==> config.mk <==
export PLATFORM = ihp-sg13g2
export DESIGN_NAME = eth_tx_frame_arbiter
export DESIGN_NICKNAME = d
export VERILOG_FILES = /design/src/rtl/eth_tx_arb_pkg.sv /design/src/rtl/eth_tx_frame_arbiter_rr_pick.sv /design/src/rtl/eth_tx_frame_arbiter.sv
export SDC_FILE = /design/constraint.sdc
export NUM_CORES = 1
export LEC_CHECK = 0
export BUFFER_PORTS_ARGS = -buffer_cell sg13g2_buf_2
export CORE_UTILIZATION = 54
export CTS_BUF_LIST = sg13g2_buf_16
export DETAILED_ROUTE_END_ITERATION = 8
export HOLD_SLACK_MARGIN = 0.08
export PLACE_DENSITY_LB_ADDON = 0.25
export REMOVE_ABC_BUFFERS = 1
export SLEW_MARGIN = 10
export SYNTH_ARGS = -nofsm -noshare
export SYNTH_HDL_FRONTEND = slang
export SYNTH_SLANG_ARGS = --single-unit
export TNS_END_PERCENT = 5
==> constraint.sdc <==
create_clock -name gtx_clk -period 1.29 [get_ports gtx_clk]
set_input_delay 0.129 -clock gtx_clk [delete_from_list [all_inputs] [get_ports gtx_clk]]
set_output_delay 0.129 -clock gtx_clk [all_outputs]
set_load 0.005 [all_outputs]
==> src/rtl/eth_tx_arb_pkg.sv <==
// Shared types and elaboration helpers for the Ethernet TX frame arbiter.
package eth_tx_arb_pkg;

    typedef enum logic [1:0] {
        ST_IDLE = 2'd0,
        ST_PASS = 2'd1,
        ST_DROP = 2'd2
    } arb_state_t;

    function automatic int unsigned cnt_width(input int unsigned max_len);
        return $clog2(max_len + 1);
    endfunction

    function automatic bit num_inputs_ok(input int unsigned n);
        return (n >= 2) && (n <= 8);
    endfunction

endpackage

==> src/rtl/eth_tx_frame_arbiter_rr_pick.sv <==
// Combinational round-robin selector: first requester found after 'last', wrapping modulo N.
module rr_pick
    import eth_tx_arb_pkg::*;
#(
    parameter int unsigned C_NUM_INPUTS = 2
) (
    input  logic [C_NUM_INPUTS-1:0]         req,
    input  logic [$clog2(C_NUM_INPUTS)-1:0] last,
    output logic [C_NUM_INPUTS-1:0]         gnt,
    output logic [$clog2(C_NUM_INPUTS)-1:0] idx
);

    localparam int unsigned IW = $clog2(C_NUM_INPUTS);

    int unsigned cand;
    logic        found;

    always_comb begin
        gnt   = '0;
        idx   = '0;
        found = 1'b0;
        cand  = 0;
        for (int unsigned k = 1; k <= C_NUM_INPUTS; k++) begin
            cand = (32'(last) + k) % C_NUM_INPUTS;
            if (!found && req[cand[IW-1:0]]) begin
                found                = 1'b1;
                gnt[cand[IW-1:0]]    = 1'b1;
                idx                  = cand[IW-1:0];
            end
        end
    end

endmodule

==> src/rtl/eth_tx_frame_arbiter.sv <==
// Frame-granular round-robin arbiter feeding one 8-bit MAC TX AXI-Stream port.
// Frames longer than C_MAX_FRAME_LEN are cut, flagged as errored, and their tail drained.
module eth_tx_frame_arbiter
    import eth_tx_arb_pkg::*;
#(
    parameter int unsigned C_NUM_INPUTS    = 2,
    parameter int unsigned C_MAX_FRAME_LEN = 1522
) (
    input  logic                        gtx_clk,
    input  logic                        gtx_rst_n,
    input  logic [8*C_NUM_INPUTS-1:0]   s_axis_tdata,
    input  logic [C_NUM_INPUTS-1:0]     s_axis_tvalid,
    input  logic [C_NUM_INPUTS-1:0]     s_axis_tlast,
    input  logic [C_NUM_INPUTS-1:0]     s_axis_tuser,
    output logic [C_NUM_INPUTS-1:0]     s_axis_tready,
    output logic [7:0]                  m_axis_tdata,
    output logic                        m_axis_tvalid,
    output logic                        m_axis_tlast,
    output logic                        m_axis_tuser,
    input  logic                        m_axis_tready,
    output logic [C_NUM_INPUTS-1:0]     grant,
    output logic                        truncated
);

    localparam int unsigned   IW       = $clog2(C_NUM_INPUTS);
    localparam int unsigned   CW       = cnt_width(C_MAX_FRAME_LEN);
    localparam logic [CW-1:0] MAX_CNT  = CW'(C_MAX_FRAME_LEN);
    localparam logic [CW-1:0] LAST_CNT = CW'(C_MAX_FRAME_LEN - 1);

    if (!num_inputs_ok(C_NUM_INPUTS)) begin : g_bad_num_inputs
        $error("eth_tx_frame_arbiter: C_NUM_INPUTS must be 2..8");
    end

    arb_state_t               state;
    logic [1:0]               rst_sync;
    logic                     rst_n_int;
    logic [IW-1:0]            last_idx;
    logic [CW-1:0]            byte_cnt;
    logic [C_NUM_INPUTS-1:0]  pick_gnt;
    logic [IW-1:0]            pick_idx;
    logic [7:0]               in_data;
    logic                     in_valid;
    logic                     in_last;
    logic                     in_user;
    logic                     stage_ready;
    logic                     accept;
    logic                     at_max;
    logic                     cut;

    // Reset asserts immediately but releases two edges later, so no flop sees a runt release.
    always_ff @(posedge gtx_clk or negedge gtx_rst_n) begin
        if (!gtx_rst_n) rst_sync <= '0;
        else            rst_sync <= {rst_sync[0], 1'b1};
    end
    assign rst_n_int = rst_sync[1];

    rr_pick #(.C_NUM_INPUTS(C_NUM_INPUTS)) u_rr_pick (
        .req  (s_axis_tvalid),
        .last (last_idx),
        .gnt  (pick_gnt),
        .idx  (pick_idx)
    );

    // last_idx doubles as the current owner's index while a frame is in progress.
    always_comb begin
        in_data  = s_axis_tdata[{last_idx, 3'b000} +: 8];
        in_valid = s_axis_tvalid[last_idx];
        in_last  = s_axis_tlast[last_idx];
        in_user  = s_axis_tuser[last_idx];
    end

    assign stage_ready = ~m_axis_tvalid | m_axis_tready;

    always_comb begin
        s_axis_tready = '0;
        case (state)
            ST_PASS: s_axis_tready = grant & {C_NUM_INPUTS{stage_ready}};
            ST_DROP: s_axis_tready = grant;
            default: s_axis_tready = '0;
        endcase
    end

    assign accept = in_valid & s_axis_tready[last_idx];
    assign at_max = (byte_cnt == LAST_CNT);
    assign cut    = (state == ST_PASS) & accept & at_max & ~in_last;

    always_ff @(posedge gtx_clk or negedge rst_n_int) begin
        if (!rst_n_int) begin
            state    <= ST_IDLE;
            grant    <= '0;
            last_idx <= IW'(C_NUM_INPUTS - 1);
        end else begin
            case (state)
                ST_IDLE: if (|s_axis_tvalid) begin
                    state    <= ST_PASS;
                    grant    <= pick_gnt;
                    last_idx <= pick_idx;
                end
                ST_PASS: if (accept) begin
                    if (in_last) begin
                        state <= ST_IDLE;
                        grant <= '0;
                    end else if (at_max) begin
                        state <= ST_DROP;
                    end
                end
                ST_DROP: if (accept && in_last) begin
                    state <= ST_IDLE;
                    grant <= '0;
                end
                default: begin
                    state <= ST_IDLE;
                    grant <= '0;
                end
            endcase
        end
    end

    always_ff @(posedge gtx_clk or negedge rst_n_int) begin
        if (!rst_n_int)                              byte_cnt <= '0;
        else if (state == ST_IDLE)                   byte_cnt <= '0;
        else if (accept && (byte_cnt != MAX_CNT))    byte_cnt <= byte_cnt + CW'(1);
    end

    always_ff @(posedge gtx_clk or negedge rst_n_int) begin
        if (!rst_n_int) begin
            m_axis_tdata  <= '0;
            m_axis_tvalid <= 1'b0;
            m_axis_tlast  <= 1'b0;
            m_axis_tuser  <= 1'b0;
            truncated     <= 1'b0;
        end else begin
            truncated <= cut;
            if (stage_ready) begin
                m_axis_tvalid <= (state == ST_PASS) & accept;
                if ((state == ST_PASS) && accept) begin
                    m_axis_tdata <= in_data;
                    m_axis_tlast <= in_last | at_max;
                    m_axis_tuser <= in_user | (at_max & ~in_last);
                end
            end
        end
    end

endmodule

==> reports/metrics.cfg, run 1 <==
[run_status]
status = finished clean

[synth]
synth_area_mm2 = 0.002876
synth_top_area_share_pct = 51.11
synth_ff_type = dfrbpq_1
synthMuxAreaShare_pct = 17.04
yosysMostFrequentCell = dfrbpq_1
synth-seq-cells = 30
netlist_top_cells_count = 30 x dfrbpq_1, 27 x mux2_1, 16 x nor2_1, 12 x inv_1
synth-compound-area-share_pct = 6.433
ys_types = 24
ys_seq_area_share_pct = 51.11
synth_comb_area_leader = simple AND/OR/NAND/NOR gates
synth_area_per_cell_um2 = 17.97
synth_top_area_cell = dfrbpq_1
synth_xor_area_share_pct = 0
synth.top_cells.by_area = dfrbpq_1 51%, mux2_1 17%, nor2_1 4.0%
postSynthCellCount = 160
ys_warn_count = 1
yosys.area_share.simple_pct = 20.57

[power]
power_switching_w = 0.0008765
pwr-share-clk_pct = 34.2
powerDensity_mw_per_mm2 = 1074
swShare_pct = 22.12
p_leak_nw = 109.7
power_frac_seq_pct = 44.1
internal-power_w = 0.003085
p_total_w = 0.003962
peakVddDrop_v = 0.005996
comb_power_share_pct = 21.8

[critical_path]
cp_max_fo = 7
path_buf_inv = 2
start_kind = register
r2r_end = byte_cnt[9]$_DFFE_PN0P_
crit_family = simple AND/OR/NAND/NOR gates
critPathMaxStageDelay_ps = 250
r2r_slack_ps = 110
ff2ff_path_depth = 4
rr_startpoint = state[0]$_DFFE_PN0P_
cp.required_ps = 1160
critPathSlowestCell = dfrbpq_1
cp.arrival_ps = 1100
critPathKind = register to output pin
endpoint_kind = output pin
cp_cell_sequence = nor2b_1, a21o_2, buf_1, and2_1, buf_2
startpoint = state[0]$_DFFE_PN0P_

[sta]
min_period_ps = 1232
slew_headroom_pct = 89.06
setup_viol = 0
slew_viol_final = 0
rsz0062_at_grt = true
drv_fanout = 0
finClkSkew_ps = 2.380
period_share_pct = 95.50
worst_slew_pin_slew_ps = 274.4
hold_viol = 0
max_freq_ghz = 0.8117

[cells_and_area]
drive_gt1_share_pct = 23.96
stdcell_area_mm2 = 0.003689
instances_no_fill = 217
fin_nets = 242
postLayoutCoreUtil_pct = 74.80
fillerInstances = 204
antennaDiodeCount = 0
syn_to_final_growth_pct = 28.27

[detailed_routing]
postRouteWirelength_mm = 5.887
antenna_left = 0
dr.first_iter.drc_count = 91
dr.pass1.iters = 4
wl_per_cell_um = 27.13
num_vias = 1312
drcViolationCount = 0
via_per_inst = 6.046

[placed_design]
placed_area_mm2 = 0.003259
dp_cells = 206
dp_hpwl_mm = 4.409
port_buffers = 40
place.gp.congestion = 0.4951

[cts]
cts_sinks = 30
htree_levels = 3
ctsRootBufferMaster = buf_16
path_clk_slew_ps = 20
post-cts-setup-buffer-count = 0
cts_tree = built
ctsHoldBuffers = 0
cts_resized = 0
insertion_delay_ps = 160
cts_buffers = 9
cts.path.max_buffers = 2

[grt]
grt_pass1_wl_mm = 9.295
grt_max_degree = 9
antenna_found_initial = 0
grt.busiest_layer = Metal2
grt_use_metal2_pct = 20.92
grt_use_total_pct = 7.597
metal4_usage_pct = 0
grt_use_metal3_pct = 10.73
first_global_vias = 1405
grt.overflow.total = 0

[floorplan]
die_h_um = 108.0
num_io_pins = 41
start_util_pct = 58.31
core_mm2 = 0.004932
taps = 0
die_area_mm2 = 0.01166
die_w_um = 108.0
placementRows = 18

[run]
drv_cap = 0

[min_path]
hold_path.class = input port to asynchronous set/reset pin

power groups by stage:
stage | Combinational [W] | Sequential, W | Clock, W
4_1_cts | 0.000856 | 0.00174 | 0.00136
5_1_grt | 0.000941 | 0.00177 | 0.00140
2_1_floorplan | 0.000472 | 0.00176 | 0
3_5_place_dp | 0.000846 | 0.00175 | 0
6_report | 0.000862 | 0.00175 | 0.00135
3_3_place_gp | 0.000809 | 0.00174 | 0
worst max-delay path by stage:
stage,endpoint,slack [ps],cells after the start
floorplan,m_axis_tdata[0]$_DFFE_PN0P_,-190,3
global placement,byte_cnt[9]$_DFFE_PN0P_,150,4
detailed placement,byte_cnt[9]$_DFFE_PN0P_,120,4
CTS,s_axis_tready[0],40,5
global route,s_axis_tready[0],-20,5
finish,s_axis_tready[0],60,5
cell families (layout without fill, tap and decap cells):
| logic type | count (synthesis) | in the layout |
|---|---|---|
| compound gates | 18 | 18 |
| buf+inv | 18 | 75 |
| flops | 30 | 30 |
| mux | 27 | 27 |
| other cells | 1 | 1 |
| simple gates | 66 | 66 |
worst reg2reg max path, delay by kind of cell, from the launching register on:
family | cells | stage delay, ps
AOI/OAI and AO/OA | 1 | 160
DFF | 1 | 250
muxes | 1 | 200
and+or+nand+nor | 2 | 450
cell type report:
class                      count  area [um2]  area share (%)
sequential                    30        1470           39.84
multi-input combinational    111        1277           34.63
timing repair buffer          52       450.0           12.20
clock buffer                   9       408.2           11.07
inverter                      12       65.32           1.771
clock inverter                 2       10.89          0.2951
tie                            1       7.258          0.1968
through the flow:
step           hold WS [ps]  TNS (ps)  worst slack, ps
4_1_cts               136.3         0            41.95
3_3_place_gp          190.5         0            154.1
5_1_grt               134.2    -41.01           -24.86
6_report              141.5         0            58.02
2_1_floorplan         183.6     -2050           -190.5
3_5_place_dp          192.1         0            120.5
per-layer routing:
metal | share of wire [%] | vias up | wire length [um]
Metal5 | 0 | - | 0
Metal4 | 1.9 | 0 | 110
Metal3 | 42 | 21 | 2456
Metal2 | 56 | 590 | 3320
Metal1 | - | 701 | -
flip-flops by register name (all words and copies together), names as in the netlist:
| signal | count |
|---|---|
| m_axis_tdata | 8 |
| m_axis_tlast | 1 |
| grant | 2 |
| last_idx | 1 |
| byte_cnt | 11 |
| truncated | 1 |
| state | 2 |
| m_axis_tvalid | 1 |
| rst_sync | 2 |
| m_axis_tuser | 1 |
cells in the final DEF, fill, tap and decap left out:
cell / instances
buf_16: 9
nor2b_1: 6
and4_1: 2
nand3b_1: 1
nor4_1: 5
buf_2: 40
a22oi_1: 2
a21oi_2: 1
a21oi_1: 3
nor3_1: 2
nor2b_2: 1
a221oi_1: 2
nand3_1: 8
mux2_1: 27
or2_1: 1
inv_1: 14
a21o_1: 1
o21ai_1: 8
nand2_1: 7
buf_1: 12
a21o_2: 1
tiehi: 1
nand4_1: 6
nor2_1: 16
dfrbpq_1: 30
and2_1: 6
nand2b_1: 5
No activity file was read; power rests on OpenSTA's default activity.
==> run 2, diff against run 1 <==
--- a/config.mk
+++ b/config.mk
@@ -11,7 +11,6 @@
 export DETAILED_ROUTE_END_ITERATION = 8
 export HOLD_SLACK_MARGIN = 0.08
 export PLACE_DENSITY_LB_ADDON = 0.25
-export REMOVE_ABC_BUFFERS = 1
 export SLEW_MARGIN = 10
 export SYNTH_ARGS = -nofsm -noshare
 export SYNTH_HDL_FRONTEND = slang
==> run 2 against run 1 <==
Net effect:
- power is 0.86% lower
- register-to-register slack barely moved
- clock power barely moved
- largest power group unchanged
- highest routed layer unchanged
==> reports/metrics.cfg, run 2 (synthesized netlist as in run 1, its figures left out) <==
[floorplan]
die_area_mm2 = 0.01166  ; unchanged
start_util_pct = 58.31  ; unchanged
num_io_pins = 41  ; unchanged
core_mm2 = 0.004932  ; unchanged
placementRows = 18  ; unchanged
die_h_um = 108.0  ; unchanged
die_w_um = 108.0  ; unchanged
taps = 0  ; unchanged

[cells_and_area]
postLayoutCoreUtil_pct = 74.72  ; was 74.80%
fin_nets = 242  ; unchanged
mostFrequentLayoutCell = buf_2  ; unchanged
antennaDiodeCount = 0  ; unchanged
layout_common_cells = 40 x buf_2, 30 x dfrbpq_1, 27 x mux2_1  ; unchanged
largest_reg_flops = 11  ; unchanged
syn_to_final_growth_pct = 28.14  ; was 28.27%
max_flop_register = byte_cnt  ; unchanged
reg_top3 = byte_cnt (11), m_axis_tdata (8)  ; unchanged
fillerInstances = 205  ; was 204
drive_gt1_share_pct = 23.04  ; was 23.96%
instances_no_fill = 217  ; unchanged

[cts]
insertion_delay_ps = 160  ; about the same
cts_tree = built  ; unchanged
cts_buffers = 9  ; unchanged
cts_sinks = 30  ; unchanged
cts.path.max_buffers = 2  ; unchanged
cts_resized = 0  ; unchanged
ctsHoldBuffers = 0  ; unchanged
ctsRootBufferMaster = buf_16  ; unchanged
htree_levels = 3  ; unchanged
path_clk_slew_ps = 20  ; about the same

[min_path]
hold_path.class = input port to asynchronous set/reset pin  ; unchanged

[grt]
grt.overflow.total = 0  ; unchanged
antenna_found_initial = 0  ; unchanged
grt_use_total_pct = 7.460  ; was 7.597%
grt_max_degree = 9  ; unchanged
grt_pass1_wl_mm = 9.036  ; was 9.295 mm
first_global_vias = 1387  ; was 1405

[placed_design]
place.gp.congestion = 0.4982  ; was 0.4951
port_buffers = 40  ; unchanged
dp_hpwl_mm = 4.371  ; was 4.409 mm
dp_cells = 205  ; was 206

[sta]
worst_slew_pin_slew_ps = 264.4  ; was 274.4 ps
min_period_ps = 1188  ; was 1232 ps
setup_tns_ps = 0  ; unchanged
max_freq_ghz = 0.8415  ; was 0.8117 GHz
setup_viol = 0  ; unchanged
drv_fanout = 0  ; unchanged
finClkSkew_ps = 1.116  ; was 2.380 ps
slew_headroom_pct = 89.46  ; was 89.06%
slew_viol_final = 0  ; unchanged
rsz0062_at_grt = false  ; was true
hold_viol = 0  ; unchanged
period_share_pct = 92.12  ; was 95.50%

[critical_path]
critPathKind = register to register  ; was register to output pin
cp.required_ps = 1330  ; was 1160 ps
crit_family = simple AND/OR/NAND/NOR gates  ; unchanged
start_kind = register  ; unchanged
path_buf_inv = 0  ; was 2
critPathSlowestCell = dfrbpq_1  ; unchanged
cp.arrival_ps = 1230  ; was 1100 ps
cp_max_fo = 6  ; was 7
endpoint_kind = register  ; was output pin
cp_cell_sequence = nor2b_1, a21oi_1, nor4_1, mux2_1  ; was nor2b_1, a21o_2, buf_1, and2_1, buf_2
critPathMaxStageDelay_ps = 240  ; was 250 ps

[power]
powerDensity_mw_per_mm2 = 1066  ; was 1074 mW/mm2
peakVddDrop_v = 0.005514  ; was 0.005996 V
p_leak_nw = 108.8  ; was 109.7 nW

[detailed_routing]
via_per_inst = 6.281  ; was 6.046
antenna_left = 0  ; unchanged
drcViolationCount = 0  ; unchanged
dr.first_iter.drc_count = 124  ; was 91
dr.pass1.iters = 4  ; unchanged
postRouteWirelength_mm = 5.618  ; was 5.887 mm
num_vias = 1363  ; was 1312
wl_per_cell_um = 25.89  ; was 27.13 um

[synth]
syn_nets = 185

[run]
drv_cap = 0  ; unchanged

[run_status]
status = finished clean  ; unchanged

==> run 2: changes by cell type in the layout (fill, tap and decap cells not counted) <==
cell / before / now
a21o_2: 1 / 0
a21oi_2: 1 / 0
a21o_1: 1 / 2
nor2b_1: 6 / 7
buf_4: 0 / 1
buf_1: 12 / 11
a21oi_1: 3 / 4
nor2b_2: 1 / 0
==> run 2: worst register-to-register path: cells and delay by family, from the launching register on <==
| kind | cells | stage delay (ps) |
|---|---|---|
| and+or+nand+nor | 2 | 430 |
| muxes | 1 | 200 |
| DFF | 1 | 240 |
| AOI/OAI and AO/OA | 1 | 210 |
==> run 2: final cells by class <==
class / instances / area [um2] / area share, %
Multi-Input combinational cell: 111 / 1266 / 34.37
Timing Repair Buffer: 52 / 457.2 / 12.41
Clock inverter: 2 / 10.89 / 0.2954
Sequential cell: 30 / 1470 / 39.88
Inverter: 12 / 65.32 / 1.773
Clock buffer: 9 / 408.2 / 11.08
Tie cell: 1 / 7.258 / 0.1969
==> run 2: path summary, 6_finish.rpt <==
path	slack, ps	end	from	cells after the start
worst min-delay path	150	rst_sync[1]$_DFF_PN0_	gtx_rst_n	1
worst max register to register	100	byte_cnt[7]$_DFFE_PN0P_	state[0]$_DFFE_PN0P_	4
worst max-delay path	100	byte_cnt[7]$_DFFE_PN0P_	state[0]$_DFFE_PN0P_	4
worst min register to register	190	rst_sync[1]$_DFF_PN0_	rst_sync[0]$_DFF_PN0_	0
max in group asynchronous	540	byte_cnt[0]$_DFFE_PN0P_	rst_sync[1]$_DFF_PN0_	1
min in group gtx_clk	190	rst_sync[1]$_DFF_PN0_	rst_sync[0]$_DFF_PN0_	0
==> run 2: through the flow <==
stage	total power (W)	hold slack, ps	worst slack [ps]	area, um2
3_5_place_dp	0.002580	190.8	112.4	3251
2_1_floorplan	0.002276	183.6	265.7	2876
4_1_cts	0.003950	141.1	78.75	3671
6_report	0.003928	146.8	101.6	3685
3_3_place_gp	0.002542	186.6	196.8	3251
5_1_grt	0.004095	141.5	17.02	3685
==> run 2: report_power, final <==
group / switching (W) / internal, W
logic: 0.000380 / 0.000448
registers: 0.000132 / 0.00162
clock network: 0.000336 / 0.00101
total: 0.000849 / 0.00308
==> run 2: timing repair <==
action | CTS | global route
endpoints found under the setup margin | 0 | 2
setup buffers | 0 | 1
hold endpoints to repair | 0 | 0
==> run 2: routing by layer <==
layer,global-route usage [%],up-vias,routed length [um]
Metal1,-,699,-
Metal4,0.3812,0,356
Metal2,19.40,611,2877
Metal5,0,-,0
Metal3,11.11,53,2384
==> run 3, diff against run 2 <==
--- a/config.mk
+++ b/config.mk
@@ -11,8 +11,10 @@
 export DETAILED_ROUTE_END_ITERATION = 8
 export HOLD_SLACK_MARGIN = 0.08
 export PLACE_DENSITY_LB_ADDON = 0.25
+export SKIP_LAST_GASP = 1
 export SLEW_MARGIN = 10
 export SYNTH_ARGS = -nofsm -noshare
 export SYNTH_HDL_FRONTEND = slang
+export SYNTH_HIERARCHICAL = 1
 export SYNTH_SLANG_ARGS = --single-unit
 export TNS_END_PERCENT = 5
==> constraint.sdc (replaced) <==
create_clock -name gtx_clk -period 1.29 [get_ports gtx_clk]
set_input_delay 0.129 -clock gtx_clk [delete_from_list [all_inputs] [get_ports gtx_clk]]
set_output_delay 0.129 -clock gtx_clk [all_outputs]
set_load 0.01 [all_outputs]
==> run 3 against run 2 <==
Net effect:
- core utilization is 3.6 points lower
- register-to-register slack better by 20 ps
- count of clock-buffer cells in the layout stayed put
- largest power group unchanged
- sequential share of layout area is 0.94 points lower
- flip-flop and latch count stayed put
- power is 0.50% higher
- global-route usage is 0.69 points lower
- cell area is 2.4% higher
- combinational power is 1% higher
==> reports/metrics.cfg, run 3 <==
[run_status]
status = finished clean  ; unchanged

[synth]
synth.top_cells.by_area = dfrbpq_1 49%, mux2_1 16%, nor2_1 5.1%  ; was dfrbpq_1 51%, mux2_1 17%, nor2_1 4.0%
synth_area_mm2 = 0.003003  ; was 0.002876 mm2
synth-seq-cells = 30  ; unchanged
yosysMostFrequentCell = dfrbpq_1  ; unchanged
synth_area_per_cell_um2 = 17.77  ; was 17.97 um2
ys_seq_area_share_pct = 48.94  ; was 51.11%
synth_top_area_cell = dfrbpq_1  ; unchanged
netlist_top_cells_count = 30 x dfrbpq_1, 27 x mux2_1, 21 x nor2_1, 13 x and2_1, 12 x inv_1  ; was 30 x dfrbpq_1, 27 x mux2_1, 16 x nor2_1, 12 x inv_1
postSynthCellCount = 169  ; was 160
ys_warn_count = 4  ; was 1
synth_top_area_share_pct = 48.94  ; was 51.11%
syn_nets = 194  ; was 185
synth_ff_type = dfrbpq_1  ; unchanged
ys_types = 28  ; was 24

[cells_and_area]
layout_common_cells = 40 x buf_2, 30 x dfrbpq_1, 27 x mux2_1  ; unchanged
max_flop_register = byte_cnt  ; unchanged
fin_nets = 249  ; was 242
drive_gt1_share_pct = 23.21  ; was 23.04%
syn_to_final_growth_pct = 25.68  ; was 28.14%
seq_area_mm2 = 0.001470  ; unchanged
antennaDiodeCount = 0  ; unchanged
mostFrequentLayoutCell = buf_2  ; unchanged
largest_reg_flops = 11  ; unchanged
multiInputGateArea_mm2 = 0.001377  ; was 0.001266 mm2
instances_no_fill = 224  ; was 217
fillerInstances = 226  ; was 205
reg_top3 = byte_cnt (11), m_axis_tdata (8)  ; unchanged

[grt]
metal4_usage_pct = 0  ; was 0.3812%
grt_max_degree = 9  ; unchanged
grt_use_total_pct = 6.765  ; was 7.460%
first_global_vias = 1452  ; was 1387
grt.busiest_layer = Metal2  ; unchanged
grt_use_metal2_pct = 17.26  ; was 19.40%
grt.overflow.total = 0  ; unchanged
grt_pass1_wl_mm = 9.115  ; was 9.036 mm
grt_use_metal3_pct = 10.67  ; was 11.11%
antenna_found_initial = 0  ; unchanged

[power]
p_total_w = 0.003947  ; was 0.003928 W
powerDensity_mw_per_mm2 = 1046  ; was 1066 mW/mm2
power_frac_seq_pct = 44.3  ; was 44.5%
peakVddDrop_v = 0.006601  ; was 0.005514 V
pwr-share-clk_pct = 34.4  ; about the same
internal-power_w = 0.003069  ; was 0.003079 W
power_switching_w = 0.0008779  ; was 0.0008488 W
comb_power_share_pct = 21.3  ; was 21.1%
swShare_pct = 22.24  ; was 21.61%
p_leak_nw = 128.8  ; was 108.8 nW

[critical_path]
cp_max_fo = 8  ; was 6
cp.arrival_ps = 1210  ; was 1230 ps
cp.required_ps = 1330  ; about the same
r2r_end = byte_cnt[5]$_DFFE_PN0P_  ; was byte_cnt[7]$_DFFE_PN0P_
startpoint = state[0]$_DFFE_PN0P_  ; unchanged
ff2ff_path_depth = 4  ; unchanged
endpoint_kind = register  ; unchanged
rr_startpoint = state[0]$_DFFE_PN0P_  ; unchanged
r2r_slack_ps = 120  ; was 100 ps
critPathKind = register to register  ; unchanged
setup.worst_path.end = byte_cnt[5]$_DFFE_PN0P_  ; was byte_cnt[7]$_DFFE_PN0P_
start_kind = register  ; unchanged

[cts]
ctsHoldBuffers = 0  ; unchanged
cts_buffers = 9  ; unchanged
cts_tree = built  ; unchanged
cts_sinks = 30  ; unchanged
cts_resized = 0  ; unchanged
ctsRootBufferMaster = buf_16  ; unchanged
post-cts-setup-buffer-count = 0  ; unchanged
htree_levels = 3  ; unchanged
insertion_delay_ps = 160  ; about the same
path_clk_slew_ps = 20  ; about the same
cts.path.max_buffers = 2  ; unchanged

[detailed_routing]
via_per_inst = 6.107  ; was 6.281
drcViolationCount = 0  ; unchanged
postRouteWirelength_mm = 5.506  ; was 5.618 mm
num_vias = 1368  ; was 1363
dr.first_iter.drc_count = 50  ; was 124
wl_per_cell_um = 24.58  ; was 25.89 um
antenna_left = 0  ; unchanged
dr.pass1.iters = 4  ; unchanged

[floorplan]
num_io_pins = 41  ; unchanged
taps = 0  ; unchanged
start_util_pct = 56.56  ; was 58.31%
core_mm2 = 0.005309  ; was 0.004932 mm2
placementRows = 19  ; was 18
die_h_um = 109.6  ; was 108.0 um
die_area_mm2 = 0.01201  ; was 0.01166 mm2
die_w_um = 109.6  ; was 108.0 um

[sta]
worst_slew_pin_slew_ps = 306.9  ; was 264.4 ps
setup_tns_ps = 0  ; unchanged
period_share_pct = 90.53  ; was 92.12%
slew_viol_final = 0  ; unchanged
drv_fanout = 0  ; unchanged
setup_viol = 0  ; unchanged
finClkSkew_ps = 2.478  ; was 1.116 ps
slew_headroom_pct = 87.76  ; was 89.46%
rsz0062_at_grt = false  ; unchanged
max_freq_ghz = 0.8563  ; was 0.8415 GHz
min_period_ps = 1168  ; was 1188 ps
hold_viol = 0  ; unchanged

[min_path]
hold_path.class = input port to asynchronous set/reset pin  ; unchanged

[placed_design]
dp_cells = 213  ; was 205
port_buffers = 40  ; unchanged
dp_hpwl_mm = 4.247  ; was 4.371 mm
place.gp.congestion = 0.5263  ; was 0.4982

[run]
drv_cap = 0  ; unchanged

-- run 3: worst min path at each step --
stage,from,end,slack [ps],depth (start not counted)
6_report,gtx_rst_n,rst_sync[0]$_DFF_PN0_,140,1
5_1_grt,gtx_rst_n,rst_sync[0]$_DFF_PN0_,140,1
4_1_cts,gtx_rst_n,rst_sync[1]$_DFF_PN0_,140,1
3_5_place_dp,rst_sync[0]$_DFF_PN0_,rst_sync[1]$_DFF_PN0_,190,0
3_3_place_gp,rst_sync[0]$_DFF_PN0_,rst_sync[1]$_DFF_PN0_,190,0
2_1_floorplan,rst_sync[0]$_DFF_PN0_,rst_sync[1]$_DFF_PN0_,180,0
-- run 3: logic make-up after synthesis --
logic type / Yosys count / synth area share [%]
AND/OR/NAND/NOR: 76 / 23.63
flip-flops: 30 / 48.94
multiplexers: 27 / 16.31
buffers and inverters: 18 / 4.955
AO/OA/AOI/OAI: 17 / 5.919
other: 1 / 0.2417
-- run 3: critical path, cell delays in order, from the launching register on --
cell	delay, ps
dfrbpq_1	240
nor2b_1	200
a21oi_2	180
nor4_1	230
mux2_1	200
-- run 3: final cells by class --
| class | instances | share of cell area (%) |
|---|---|---|
| clock buffers | 9 | 10.82 |
| flip-flops and latches | 30 | 38.94 |
| repair buffers | 50 | 11.54 |
| inverters | 12 | 1.731 |
| tie cells | 1 | 0.1923 |
| multi-input cells | 120 | 36.49 |
| clock inverters | 2 | 0.2885 |
-- run 3: stage by stage --
| stage | utilization, % | hold slack, ps | setup slack (ps) | instance area, um2 |
|---|---|---|---|---|
| 4_1_cts | 71.09 | 139.9 | 146.1 | 3774 |
| 2_1_floorplan | - | 183.6 | 264.7 | 3003 |
| 5_1_grt | 71.09 | 137.8 | 31.89 | 3774 |
| 6_report | 71.09 | 143.7 | 122.1 | 3774 |
| 3_3_place_gp | 63.19 | 187.7 | 187.7 | 3355 |
| 3_5_place_dp | 63.19 | 193.3 | 148.0 | 3355 |
-- run 3: layer usage --
layer | share of wire [%] | wire (um)
Metal2 | 54 | 2952
Metal3 | 45 | 2495
Metal4 | 1.1 | 58
Metal5 | 0 | 0
-- run 3: power groups by stage --
stage | logic, W | registers [W] | clock network [W]
2_1_floorplan | 0.000558 | 0.00177 | 0
3_3_place_gp | 0.000818 | 0.00175 | 0
3_5_place_dp | 0.000837 | 0.00175 | 0
4_1_cts | 0.000845 | 0.00175 | 0.00138
5_1_grt | 0.000921 | 0.00177 | 0.00142
6_report | 0.000841 | 0.00175 | 0.00136
